File: config.mk
export PLATFORM = asap7
export DESIGN_NAME = program_loader
export DESIGN_NICKNAME = d
export VERILOG_FILES = /design/src/rtl/program_loader.sv
export SDC_FILE = /design/constraint.sdc
export NUM_CORES = 1
export LEC_CHECK = 0
export BUFFER_PORTS_ARGS = -buffer_cell BUFx3_ASAP7_75t_R
export CORE_UTILIZATION = 55
export CORNER = TC
export CTS_CLUSTER_SIZE = 30
export DETAILED_ROUTE_END_ITERATION = 8
export GPL_TIMING_DRIVEN = 0
export PLACE_DENSITY_LB_ADDON = 0.3
export REMOVE_ABC_BUFFERS = 1
export SETUP_SLACK_MARGIN = 5.0
export SLEW_MARGIN = 20
export SYNTH_ARGS = -nofsm -noshare
export SYNTH_HDL_FRONTEND = slang
export SYNTH_SLANG_ARGS = --single-unit
export TNS_END_PERCENT = 100
File: constraint.sdc
# times in ps, capacitances in fF
create_clock -name clk_i -period 1140 [get_ports clk_i]
set_input_delay 171 -clock clk_i [delete_from_list [all_inputs] [get_ports clk_i]]
set_output_delay 171 -clock clk_i [all_outputs]
set_load 10 [all_outputs]
File: src/rtl/program_loader.sv
// program_loader: receives a little-endian byte stream, assembles halfword
// instructions and writes them into CPU program memory, holding the CPU in
// reset until a load has completed successfully.
//
// Ports:
//   clk_i, reset_i           clock, asynchronous active-high reset
//   load_start_i             one-cycle pulse that starts a load (honoured in IDLE only)
//   load_len_i, base_addr_i  halfword count and byte base address, sampled on start
//   byte_valid_i/byte_data_i stream byte offered; byte_ready_o accepts it
//   program_mem_write_en_o   one-cycle program-memory write strobe
//   instruction_o            assembled halfword, held between writes
//   instruction_addr_o       byte address of the write, held between writes
//   cpu_reset_o              holds the CPU pipeline in reset
//   busy_o, done_o, error_o  status; done/error are sticky until the next accepted start
module program_loader #(
    parameter int unsigned TIMEOUT_CYCLES = 1024,
    parameter int unsigned RELEASE_CYCLES = 4,
    parameter int unsigned WORD           = 32,
    localparam int unsigned HALF_WORD     = 16
) (
    input  logic                 clk_i,
    input  logic                 reset_i,
    input  logic                 load_start_i,
    input  logic [15:0]          load_len_i,
    input  logic [WORD-1:0]      base_addr_i,
    input  logic                 byte_valid_i,
    input  logic [7:0]           byte_data_i,
    output logic                 byte_ready_o,
    output logic                 program_mem_write_en_o,
    output logic [HALF_WORD-1:0] instruction_o,
    output logic [WORD-1:0]      instruction_addr_o,
    output logic                 cpu_reset_o,
    output logic                 busy_o,
    output logic                 done_o,
    output logic                 error_o
);

    localparam int unsigned LEN_W  = 16;
    localparam int unsigned IDLE_W = $clog2(TIMEOUT_CYCLES + 1);
    localparam int unsigned REL_W  = $clog2(RELEASE_CYCLES + 1);

    typedef enum logic [2:0] {
        IDLE    = 3'd0,
        LOW     = 3'd1,
        HIGH    = 3'd2,
        WRITE   = 3'd3,
        RELEASE = 3'd4
    } state_t;

    state_t               state_q, state_d;
    logic [LEN_W-1:0]     len_q, len_d;
    logic [LEN_W-1:0]     idx_q, idx_d;
    logic [WORD-1:0]      base_q, base_d;
    logic [7:0]           lo_q, lo_d;
    logic [IDLE_W-1:0]    idle_q, idle_d;
    logic [REL_W-1:0]     rel_q, rel_d;
    logic [HALF_WORD-1:0] instr_q, instr_d;
    logic [WORD-1:0]      addr_q, addr_d;
    logic                 cpu_rst_q, cpu_rst_d;
    logic                 done_q, done_d;
    logic                 err_q, err_d;

    logic ready_c;
    logic xfer_c;
    logic idle_expired_c;

    // State and datapath registers
    always_ff @(posedge clk_i or posedge reset_i) begin
        if (reset_i) begin
            state_q   <= IDLE;
            len_q     <= '0;
            idx_q     <= '0;
            base_q    <= '0;
            lo_q      <= '0;
            idle_q    <= '0;
            rel_q     <= '0;
            instr_q   <= '0;
            addr_q    <= '0;
            cpu_rst_q <= 1'b1;
            done_q    <= 1'b0;
            err_q     <= 1'b0;
        end else begin
            state_q   <= state_d;
            len_q     <= len_d;
            idx_q     <= idx_d;
            base_q    <= base_d;
            lo_q      <= lo_d;
            idle_q    <= idle_d;
            rel_q     <= rel_d;
            instr_q   <= instr_d;
            addr_q    <= addr_d;
            cpu_rst_q <= cpu_rst_d;
            done_q    <= done_d;
            err_q     <= err_d;
        end
    end

    assign ready_c        = (state_q == LOW) || (state_q == HIGH);
    assign xfer_c         = byte_valid_i && ready_c;
    assign idle_expired_c = (idle_q == IDLE_W'(TIMEOUT_CYCLES - 1));

    // Next-state and datapath update
    always_comb begin
        state_d   = state_q;
        len_d     = len_q;
        idx_d     = idx_q;
        base_d    = base_q;
        lo_d      = lo_q;
        idle_d    = idle_q;
        rel_d     = rel_q;
        instr_d   = instr_q;
        addr_d    = addr_q;
        cpu_rst_d = cpu_rst_q;
        done_d    = done_q;
        err_d     = err_q;

        case (state_q)
            IDLE: begin
                if (load_start_i) begin
                    done_d    = 1'b0;
                    err_d     = 1'b0;
                    cpu_rst_d = 1'b1;
                    len_d     = load_len_i;
                    base_d    = base_addr_i;
                    idx_d     = '0;
                    idle_d    = '0;
                    rel_d     = '0;
                    state_d   = (load_len_i == '0) ? RELEASE : LOW;
                end
            end
            LOW, HIGH: begin
                if (xfer_c) begin
                    idle_d = '0;
                    if (state_q == LOW) begin
                        lo_d    = byte_data_i;
                        state_d = HIGH;
                    end else begin
                        instr_d = {byte_data_i, lo_q};
                        // Byte address wraps modulo 2^WORD by construction
                        addr_d  = base_q + (WORD'(idx_q) << 1);
                        state_d = WRITE;
                    end
                end else if (idle_expired_c) begin
                    // Abort: CPU stays in reset, partial data is dropped
                    idle_d  = '0;
                    err_d   = 1'b1;
                    state_d = IDLE;
                end else begin
                    idle_d = idle_q + IDLE_W'(1);
                end
            end
            WRITE: begin
                idx_d   = idx_q + LEN_W'(1);
                state_d = ((idx_q + LEN_W'(1)) == len_q) ? RELEASE : LOW;
            end
            RELEASE: begin
                if (rel_q == REL_W'(RELEASE_CYCLES - 1)) begin
                    rel_d     = '0;
                    cpu_rst_d = 1'b0;
                    done_d    = 1'b1;
                    state_d   = IDLE;
                end else begin
                    rel_d = rel_q + REL_W'(1);
                end
            end
            default: state_d = IDLE;
        endcase
    end

    // Strobes and status decode straight from the state register
    assign byte_ready_o           = ready_c;
    assign program_mem_write_en_o = (state_q == WRITE);
    assign busy_o                 = (state_q != IDLE);
    assign instruction_o          = instr_q;
    assign instruction_addr_o     = addr_q;
    assign cpu_reset_o            = cpu_rst_q;
    assign done_o                 = done_q;
    assign error_o                = err_q;

endmodule

==> summary.md, run 1 <==
| Metric | Value |
|---|---|
| Synth warn | `1` |
| Via count | `7,881` |
| GR Layer Usage M2 | `22.0%` |
| Ys flop type | `DFFASRHQNx1` |
| Clock sink count | `140` |
| Skew final | `6.13 ps` |
| Routed wl M4 | `177 µm` |
| Data required time of the worst path | `969 ps` |
| Antenna Cells | `0` |
| M2 wire length | `806 µm` |
| Crit path time final | `629 ps` |
| Post-synth cell types | `40` |
| R2r setup slk | `681 ps` |
| Row count | `53` |
| Sequential-to-total area share from yosys stat | `45.0%` |
| Reg area | `53.1 µm²` |
| Area of the multi-input gates | `57.4 µm²` |
| DRC | `0` |
| Flop pwr share | `31.5%` |
| WL/cell | `1.74 µm` |
| WL final | `2.04 mm` |
| Cell mode on critical path | `INVx1` |
| Net Sw Power | `368 µW` |
| Clock power share | `15.6%` |
| Setup Viol. Count Final | `0` |
| Crit end category | `primary output` |
| Height of the die | `16.6 µm` |
| Initial core utilization | `56.5%` |
| First-pass GRT wire length | `3.37 mm` |
| Largest stage delay on the critical path | `102 ps` |
| Register bit total from synthesis | `140` |
| RR Endpoint | `instruction_addr_o[31]` |
| Internal power | `517 µW` |
| Hold buffer count at CTS | `0` |
| Die Wd | `16.6 µm` |
| Number of routed nets with antenna violations | `0` |
| Logic gate share of total power | `52.8%` |
| Post-Syn Area per Cell | `0.145 µm²` |
| Postcts setup bufs | `0` |
| Longest Clk Path Bufs | `2` |
| Post-synthesis simple-gate area fraction | `19.6%` |
| Hpwl dp | `1.57 mm` |
| FILL cells | `1,082` |
| Leakage power | `0.109 µW` |
| Switching Share | `41.6%` |
| Ys async rst share | `100%` |
| Routing usage on M3 | `17.3%` |
| Worst-Skew Late Latency | `85 ps` |
| Post-placement cell count | `1,141` |
| Setup TNS Final | `0 ps` |
| Pwr/cell area | `6250 nW/µm²` |
| Worst setup endpoint | `program_mem_write_en_o` |
| Crit-path cells | `INVx1 -> OR3x1 -> INVx1 -> BUFx3` |
| Post-synthesis xor/xnor area fraction | `8.04%` |
| Reg-to-Reg Start | `idx_q[1]` |
| Routed vias/inst | `6.72` |
| Critical-path top delay cell | `INVx1` |
| Post-synthesis adder-cell area fraction | `1.62%` |
| Placed Area | `137 µm²` |
| Outcome | `completed` |
| Worst Path Arrival | `458 ps` |
| Fin cells | `1,172` |
| Worst Hold Launch | `rel_q[2]` |
| Max Clk Rate | `1.59 GHz` |
| Pwr Total | `885 µW` |
| Slew headroom | `48.8%` |
| RSZ-0062 raised after global routing | `false` |
| Gpl congestion | `0.548` |
| CTS Root Cell | `BUFx4` |
| Cells after synthesis | `812` |
| VDD IR-drop max | `0.00197 V` |
| Setup crit start kind | `register` |
| Complex-gate fraction of the synthesized area | `19.5%` |
| GR M4 Demand/Resource | `2.49%` |
| Htree depth | `4` |
| Critical Path Start | `state_q[2]` |
| Mapped cell area | `118 µm²` |
| Slew Limit Fails | `0` |
| Max-Cap Viols | `0` |
| Final Hold Fails | `0` |
| Critical path depth | `4` |
| Die area | `277 µm²` |
| I/O pin count | `114` |
| Gate family responsible for the most delay along the worst path | `buffers and inverters` |
| IO Port Bufs | `113` |
| Vias in the first global route | `7,195` |
| Layout Nets | `1,115` |
| TritonCTS buffer count | `17` |
| GRT Util Overall | `9.11%` |
| Share of post-route cells with drive strength above 1 | `40.4%` |
| Initial DRC Count | `179` |
| Worst-path fanout max | `18` |
| Largest family of logic cells by synthesized area | `simple AND/OR/NAND/NOR gates` |
| Worst-Margin Slew | `164 ps` |
| HP Class | `reg2reg` |
| Pin count of the biggest net entering global routing | `46` |
| R2r worst-path depth | `10` |
| Area grow syn2layout | `20.2%` |
| CTS tree | `built` |
| Final Cycle Share | `55.1%` |
| Drt first pass iters | `2` |
| M3 routed WL | `973 µm` |
| Clock slew at reported path FFs | `16 ps` |
| Final core area utilization | `67.9%` |
| Grt ovf | `0` |
| Global routing's busiest layer | `M2` |
| PostCTS Resize Cnt | `0` |
| CORE AREA | `209 µm²` |
| CP Buf/Inv Count | `3` |
| Finished Cell Area | `142 µm²` |
| Setup Crit Path Kind | `reg2out` |
==> worst min-delay path by stage <==
stage	cells after the start	slack (ps)	to
2_1_floorplan	1	53	rel_q[2]
3_3_place_gp	1	56	rel_q[2]
3_5_place_dp	1	56	rel_q[2]
4_1_cts	1	57	rel_q[2]
5_1_grt	1	59	instruction_addr_o[1]
6_report	1	57	rel_q[2]
==> kinds of logic (layout without fill, tap and decap cells) <==
family | after synthesis | after routing
simple gates | 256 | 256
buf+inv | 130 | 245
fa+ha+maj | 14 | 14
xor+xnor | 59 | 59
other cells | 1 | 140
compound gates | 212 | 212
flops | 140 | 140
==> power groups by stage <==
stage | clock network [µW] | logic [µW] | registers [µW]
3_5_place_dp | 0 | 467 | 282
6_report | 138 | 467 | 279
3_3_place_gp | 0 | 459 | 282
4_1_cts | 140 | 469 | 279
5_1_grt | 145 | 485 | 284
2_1_floorplan | 0 | 390 | 275
==> cell usage after synthesis (2+ instances only) <==
| cell | count | area share, % |
|---|---|---|
| NAND2x1 | 95 | 7.1 |
| BUFx2 | 43 | 2.7 |
| INVx1 | 82 | 3.0 |
| AND2x2 | 27 | 2.0 |
| OR3x2 | 2 | 0.17 |
| OA211x2 | 5 | 0.50 |
| AO31x2 | 2 | 0.40 |
| OAI21x1 | 28 | 2.8 |
| XNOR2x2 | 33 | 4.5 |
| OR3x1 | 41 | 3.0 |
| DFFASRHQNx1 | 140 | 45 |
| AOI211x1 | 2 | 0.30 |
| AO32x1 | 2 | 0.20 |
| AO22x1 | 4 | 0.45 |
| AND3x1 | 15 | 1.1 |
| OR4x1 | 13 | 1.1 |
| NAND3x1 | 2 | 0.27 |
| OR5x1 | 4 | 0.40 |
| AO21x1 | 36 | 2.7 |
| AO221x1 | 3 | 0.37 |
| OAI22x1 | 2 | 0.25 |
| NOR2x1 | 8 | 0.59 |
| XOR2x2 | 25 | 3.4 |
| AOI21x1 | 8 | 0.79 |
| BUFx3 | 3 | 0.22 |
| OA21x2 | 114 | 9.9 |
| OR2x2 | 42 | 3.1 |
| AND5x1 | 3 | 0.30 |
| AND4x1 | 3 | 0.26 |
| MAJx2 | 13 | 1.4 |
| BUFx6f | 2 | 0.25 |
| AOI22x1 | 2 | 0.25 |
==> placed cells by master, fill, tap and decap left out, types with 4 or more instances in the layout <==
| master | n |
|---|---|
| OR5x1 | 4 |
| AND2x2 | 27 |
| NOR2x1 | 8 |
| OR2x2 | 42 |
| MAJx2 | 13 |
| OA211x2 | 5 |
| AO21x1 | 36 |
| OA21x2 | 114 |
| TIEHIx1 | 140 |
| XOR2x2 | 25 |
| INVx5 | 4 |
| BUFx10 | 19 |
| BUFx6f | 16 |
| INVx1 | 81 |
| AOI21x1 | 8 |
| AO22x1 | 4 |
| OAI21x1 | 28 |
| AND3x1 | 15 |
| NAND2x1 | 95 |
| OR3x1 | 41 |
| DFFASRHQNx1 | 140 |
| BUFx3 | 113 |
| OR4x1 | 13 |
| INVx3 | 4 |
| XNOR2x2 | 33 |
==> metal layers <==
layer | part of all wire, % | up-vias
M1 | - | 3027
M2 | 40 | 4383
M3 | 48 | 393
M4 | 8.7 | 78
M5 | 3.9 | 0
M6 | 0 | 0
M7 | 0 | -
==> flip-flops by register name, summed over array words and instances (netlist names), 3 cells and up <==
name,flops
idle_q,11
instruction_addr_o,32
instruction_o,16
base_q,32
state_q,3
rel_q,3
len_q,16
lo_q,8
idx_q,16
==> area by class of cell <==
cell class,instances,area share (%)
clock buffers,20,2.81
clock inverters,11,0.721
inverters,82,2.56
multi-input cells,541,40.5
flip-flops and latches,140,37.5
well taps,106,2.18
tie cells,140,4.32
repair buffers,132,9.39
==> through the flow <==
stage          setup WS, ps  hold slack, ps
2_1_floorplan           436            53.4
3_3_place_gp            290            56.4
3_5_place_dp            604            56.1
4_1_cts                 513            57.1
5_1_grt                 494            59.4
6_report                511            56.5
Note: power is estimated with default switching activity, not from simulation.
==> run 2: changes to the inputs <==
CORE_UTILIZATION = 53   (was 55)
clock period = 525 ps   (was 1140 ps; I/O delays follow)
==> run 2 against run 1 <==
Setup slack worse by 490 ps. Sequential power grew 120%. Die area is 3.3% higher. Count of clock-buffer cells in the layout down 2. Register-to-register slack worse by 620 ps. Sequential share of layout area down 0.21 points. Via count down 2.1%. Power increased by 120%. Non-clock buffer count increased by 1. Routed wire length is 1.2% higher. Clock power is 110% higher. Critical endpoint unchanged. Highest routed layer unchanged.
==> summary.md, run 2 (synthesis gave the netlist of run 1 again) <==
| Metric | Value |
|---|---|
| IO Port Bufs | `113` |
| GRT Util Overall | `9.17%` |
| Postcts setup bufs | `0` |
| Routed vias/inst | `6.56` |
| Logic gate share of total power | `53.1%` |
| Most frequent cells in the layout | `140 x DFFASRHQNx1, 140 x TIEHIx1, 114 x OA21x2, 113 x BUFx3, 95 x NAND2x1` |
| RSZ-0062 raised after global routing | `false` |
| Skew final | `6.32 ps` |
| Htree depth | `4` |
| Number of routed nets with antenna violations | `0` |
| Setup ws final | `20.9 ps` |
| Layout Nets | `1,116` |
| Via count | `7,718` |
| Crit path time final | `504 ps` |
| VDD IR-drop max | `0.00428 V` |
| Slew Limit Fails | `0` |
| Die area | `286 µm²` |
| R2r setup slk | `64 ps` |
| WL/cell | `1.75 µm` |
| CTS Root Cell | `BUFx4` |
| Grt ovf | `0` |
| Row count | `54` |
| Clock power share | `15.2%` |
| Worst-Margin Slew | `171 ps` |
| Area of the multi-input gates | `57.4 µm²` |
| Dpl ws | `67.3 ps` |
| First-pass GRT wire length | `3.46 mm` |
| Final Hold Fails | `0` |
| Hpwl dp | `1.59 mm` |
| Reg area | `53.1 µm²` |
| RR Endpoint | `instruction_addr_o[31]` |
| Worst-path fanout max | `18` |
| Die Wd | `16.9 µm` |
| CORE AREA | `217 µm²` |
| Pin count of the biggest net entering global routing | `49` |
| Worst Path Arrival | `425 ps` |
| Pwr/cell area | `13,400 nW/µm²` |
| Internal power | `1100 µW` |
| I/O pin count | `114` |
| TritonCTS buffer count | `17` |
| Clock sink count | `140` |
| Worst-Skew Late Latency | `85 ps` |
| Initial DRC Count | `131` |
| Initial core utilization | `54.4%` |
| Height of the die | `16.9 µm` |
| Leakage power | `0.109 µW` |
| DRC | `0` |
| Setup crit start kind | `register` |
| Longest Clk Path Bufs | `2` |
| Max Clk Rate | `1.98 GHz` |
| Vias in the first global route | `7,310` |
| Outcome | `completed` |
| Flop pwr share | `31.7%` |
| CTS tree | `built` |
| Area grow syn2layout | `20.9%` |
| Slew headroom | `46.5%` |
| HP Class | `in2async` |
| Gpl congestion | `0.543` |
| Final Cycle Share | `96.0%` |
| Switching Share | `42.1%` |
| Setup Viol. Count Final | `0` |
| Crit end category | `primary output` |
| Reg-to-Reg Start | `idx_q[1]` |
| Max-Cap Viols | `0` |
| Net Sw Power | `805 µW` |
| WL final | `2.06 mm` |
| Data required time of the worst path | `446 ps` |
| R2r worst-path depth | `10` |
| Pwr Total | `1910 µW` |
| Setup Crit Path Kind | `reg2out` |
| Clock slew at reported path FFs | `16 ps` |
| FILL cells | `1,163` |
| Share of post-route cells with drive strength above 1 | `40.6%` |
| Drt first pass iters | `3` |
| Antenna Cells | `0` |
## run 2: changes by cell type in the layout (fill, tap and decap cells not counted), sizes merged
cell	before	now
BUF	152	151
CKINVDC	0	3
## run 2: layout make-up
| cell class | instances | share of cell area, % |
|---|---|---|
| sequential | 140 | 37.3 |
| clock buffer | 18 | 2.42 |
| clock inverter | 14 | 1.39 |
| inverter | 82 | 2.56 |
| multi-input combinational | 541 | 40.3 |
| timing repair buffer | 133 | 9.55 |
| tie | 140 | 4.30 |
| tap | 108 | 2.21 |
## run 2: worst max-delay path by stage
stage	from	to	slack, ps	cells past startpoint
6_report	state_q[2]	program_mem_write_en_o	21	4
5_1_grt	state_q[2]	program_mem_write_en_o	6	4
3_5_place_dp	idx_q[1]	instruction_addr_o[31]	67	10
4_1_cts	state_q[2]	program_mem_write_en_o	21	4
2_1_floorplan	reset_i	cpu_reset_o	-86	1
3_3_place_gp	reset_i	cpu_reset_o	-230	2
## run 2: per-layer routing
metal	wire length, µm	share of wire, %	track usage, %
M5	68	3.3	2.50
M2	796	39	21.5
M7	0	0	0
M4	186	9.0	2.94
M3	1010	49	18.1
M6	0	0	0
## run 2: critical path, stage by stage (launching register included)
cell and delay, ps:
DFFASRHQNx1 90, INVx1 34, OR3x1 91, INVx2 71
BUFx3 47
## run 2: timing repair
| item | CTS | global route |
|---|---|---|
| endpoints found under the setup margin | 1 | 0 |
| resized for setup | 1 | 0 |
| endpoints found under the hold margin | 3 | 0 |
| hold buffers | 1 | 0 |
## run 2: power by group through the flow
stage	Combinational, µW	Sequential (µW)	Clock [µW]
after global placement	997	613	0
after global routing	1060	616	304
after floorplan	846	598	0
after detailed placement	1020	614	0
after CTS	1020	607	293
final	1010	605	289
## run 2: through the flow
stage / utilization, % / cell area, µm² / hold WS [ps] / setup TNS (ps) / std cells
6_report: 65.8 / 142 / 9.59 / 0 / 1176
5_1_grt: 65.8 / 142 / 4.47 / 0 / 1176
4_1_cts: 65.8 / 142 / 8.45 / 0 / 1176
3_5_place_dp: 63.2 / 137 / 55.4 / 0 / 1143
3_3_place_gp: 61.5 / 133 / 56.3 / -11466 / 1124
2_1_floorplan: - / 120 / 53.4 / -821 / 903
==> run 3: changes to the inputs <==
SETUP_SLACK_MARGIN = 15.0   (was 5.0)
clock period = 430 ps   (was 525 ps; I/O delays follow)
==> run 3 against run 2 <==
Clock power up 22%. Via count increased by 5.8%. Power rose by 24%. Register-to-register slack got worse by 49 ps. Utilization rose by 2.7 points. Routed wire length grew 4.6%. Setup slack got worse by 5.0 ps. Sequential power rose by 21%. Largest cell class unchanged.
==> summary.md, run 3 (synthesis gave the netlist of run 1 again) <==
| Metric | Value |
|---|---|
| Outcome | `completed` |
| Height of the die | `16.9 µm` |
| Drt first pass iters | `4` |
| Worst-Margin Slew | `148 ps` |
| Die area | `286 µm²` |
| Antenna Cells | `0` |
| Grt ovf | `0` |
| Leakage power | `0.117 µW` |
| I/O pin count | `114` |
| Data required time of the worst path | `507 ps` |
| CORE AREA | `217 µm²` |
| Gpl congestion | `0.543` |
| Pwr/cell area | `16,000 nW/µm²` |
| FILL cells | `1,126` |
| Setup Viol. Count Final | `0` |
| RSZ-0062 raised after global routing | `true` |
| Layout Nets | `1,189` |
| Vias in the first global route | `7,565` |
| HP Class | `in2reg` |
| CTS Root Cell | `BUFx4` |
| Most frequent cells in the layout | `140 x DFFASRHQNx1, 140 x TIEHIx1, 135 x BUFx3, 114 x OA21x2, 95 x NAND2x1` |
| Row count | `54` |
| DRC | `0` |
| Worst Path Arrival | `491 ps` |
| Clock slew at reported path FFs | `17 ps` |
| Htree depth | `4` |
| Crit path time final | `414 ps` |
| Area grow syn2layout | `25.8%` |
| VDD IR-drop max | `0.00527 V` |
| WL/cell | `1.72 µm` |
| Setup Crit Path Kind | `reg2reg` |
| Final Cycle Share | `96.3%` |
| Hpwl dp | `1.59 mm` |
| Share of post-route cells with drive strength above 1 | `44.8%` |
| Hold path depth | `2` |
| Setup crit start kind | `register` |
| First-pass GRT wire length | `3.56 mm` |
| Number of routed nets with antenna violations | `0` |
| Slew headroom | `53.8%` |
| WL final | `2.15 mm` |
| Pin count of the biggest net entering global routing | `49` |
| TritonCTS buffer count | `17` |
| Routed vias/inst | `6.54` |
| Via count | `8,169` |
| Max Clk Rate | `2.41 GHz` |
| Initial core utilization | `54.4%` |
| Worst-path fanout max | `7` |
| Final Hold Fails | `0` |
| Setup TNS Final | `0 ps` |
| CTS tree | `built` |
| Clock sink count | `140` |
| Max-Cap Viols | `0` |
| IO Port Bufs | `113` |
| Pwr Total | `2370 µW` |
| Crit end category | `register` |
| Longest Clk Path Bufs | `2` |
| R2r worst-path depth | `10` |
| GRT Util Overall | `9.43%` |
| Initial DRC Count | `122` |
| Skew final | `6.38 ps` |
| Slew Limit Fails | `0` |
| Worst-Skew Late Latency | `86 ps` |
| Die Wd | `16.9 µm` |
-- run 3: cell types whose count changed in the layout (fill, tap and decap cells not counted) --
cell	previous run	this run
BUFx2	2	52
BUFx3	113	135
BUFx6f	16	17
INVx1	80	78
INVx2	1	2
INVx3	3	4
OR3x1	41	40
OR3x4	0	1
OR5x1	4	3
OR5x2	0	1
-- run 3: final cells by class --
class	count	area (µm²)	area share, %
Multi-Input combinational cell	541	57.5	38.8
Inverter	82	3.69	2.49
Tie cell	140	6.12	4.13
Tap cell	108	3.15	2.12
Clock buffer	18	3.44	2.32
Timing Repair Buffer	206	19.3	13.0
Clock inverter	14	1.98	1.34
Sequential cell	140	53.1	35.8
-- run 3: report_power, final --
part           switching [µW]  internal, µW  total [µW]
Clock                     171           183         354
Sequential                139           591         730
Combinational             684           600        1280
Total                     994          1370        2370
-- run 3: timing repair --
action,CTS,global route
resized for setup,5,3
setup endpoints to repair,14,5
hold buffers,37,14
pin swaps,2,4
setup buffers,14,9
hold endpoints to repair,38,14
-- run 3: through the flow --
step           util, %  cells  hold slack, ps  setup slack (ps)  area [µm²]
2_1_floorplan        -    903            53.4              -167         120
3_3_place_gp      61.5   1124            56.3              -311         133
3_5_place_dp      63.2   1143            55.4             -27.7         137
4_1_cts           67.6   1226          0.0470              13.4         146
5_1_grt           68.5   1249            4.24              7.42         148
6_report          68.5   1249            9.94              15.9         148
-- run 3: worst max-delay path, cell delays in order (launching register included) --
cell and delay [ps]:
DFFASRHQNx1 65, NOR2x1 23, FAx1 30, MAJx2 36
MAJx2 29, OA21x2 26, OA21x2 29, OA21x2 37
OR4x1 53, OR4x1 41, OA211x2 35
-- run 3: worst paths after layout --
check / slack (ps) / startpoint / end
hold reg to reg: 56 / rel_q[2] / rel_q[2]
setup reg to reg: 16 / idx_q[0] / instruction_addr_o[31]
hold / removal: 10 / byte_valid_i / state_q[1]
setup / recovery: 16 / idx_q[0] / instruction_addr_o[31]
min in group asynchronous: 15 / reset_i / lo_q[4]
max in group asynchronous: 330 / reset_i / cpu_reset_o
-- run 3: per-layer routing --
| metal | share of wire [%] | global-route usage (%) | routed length [µm] |
|---|---|---|---|
| M2 | 38 | 22.0 | 813 |
| M3 | 50 | 18.8 | 1080 |
| M4 | 9.1 | 3.04 | 196 |
| M5 | 3.1 | 2.47 | 66 |
| M6 | 0 | 0 | 0 |
| M7 | 0 | 0 | 0 |
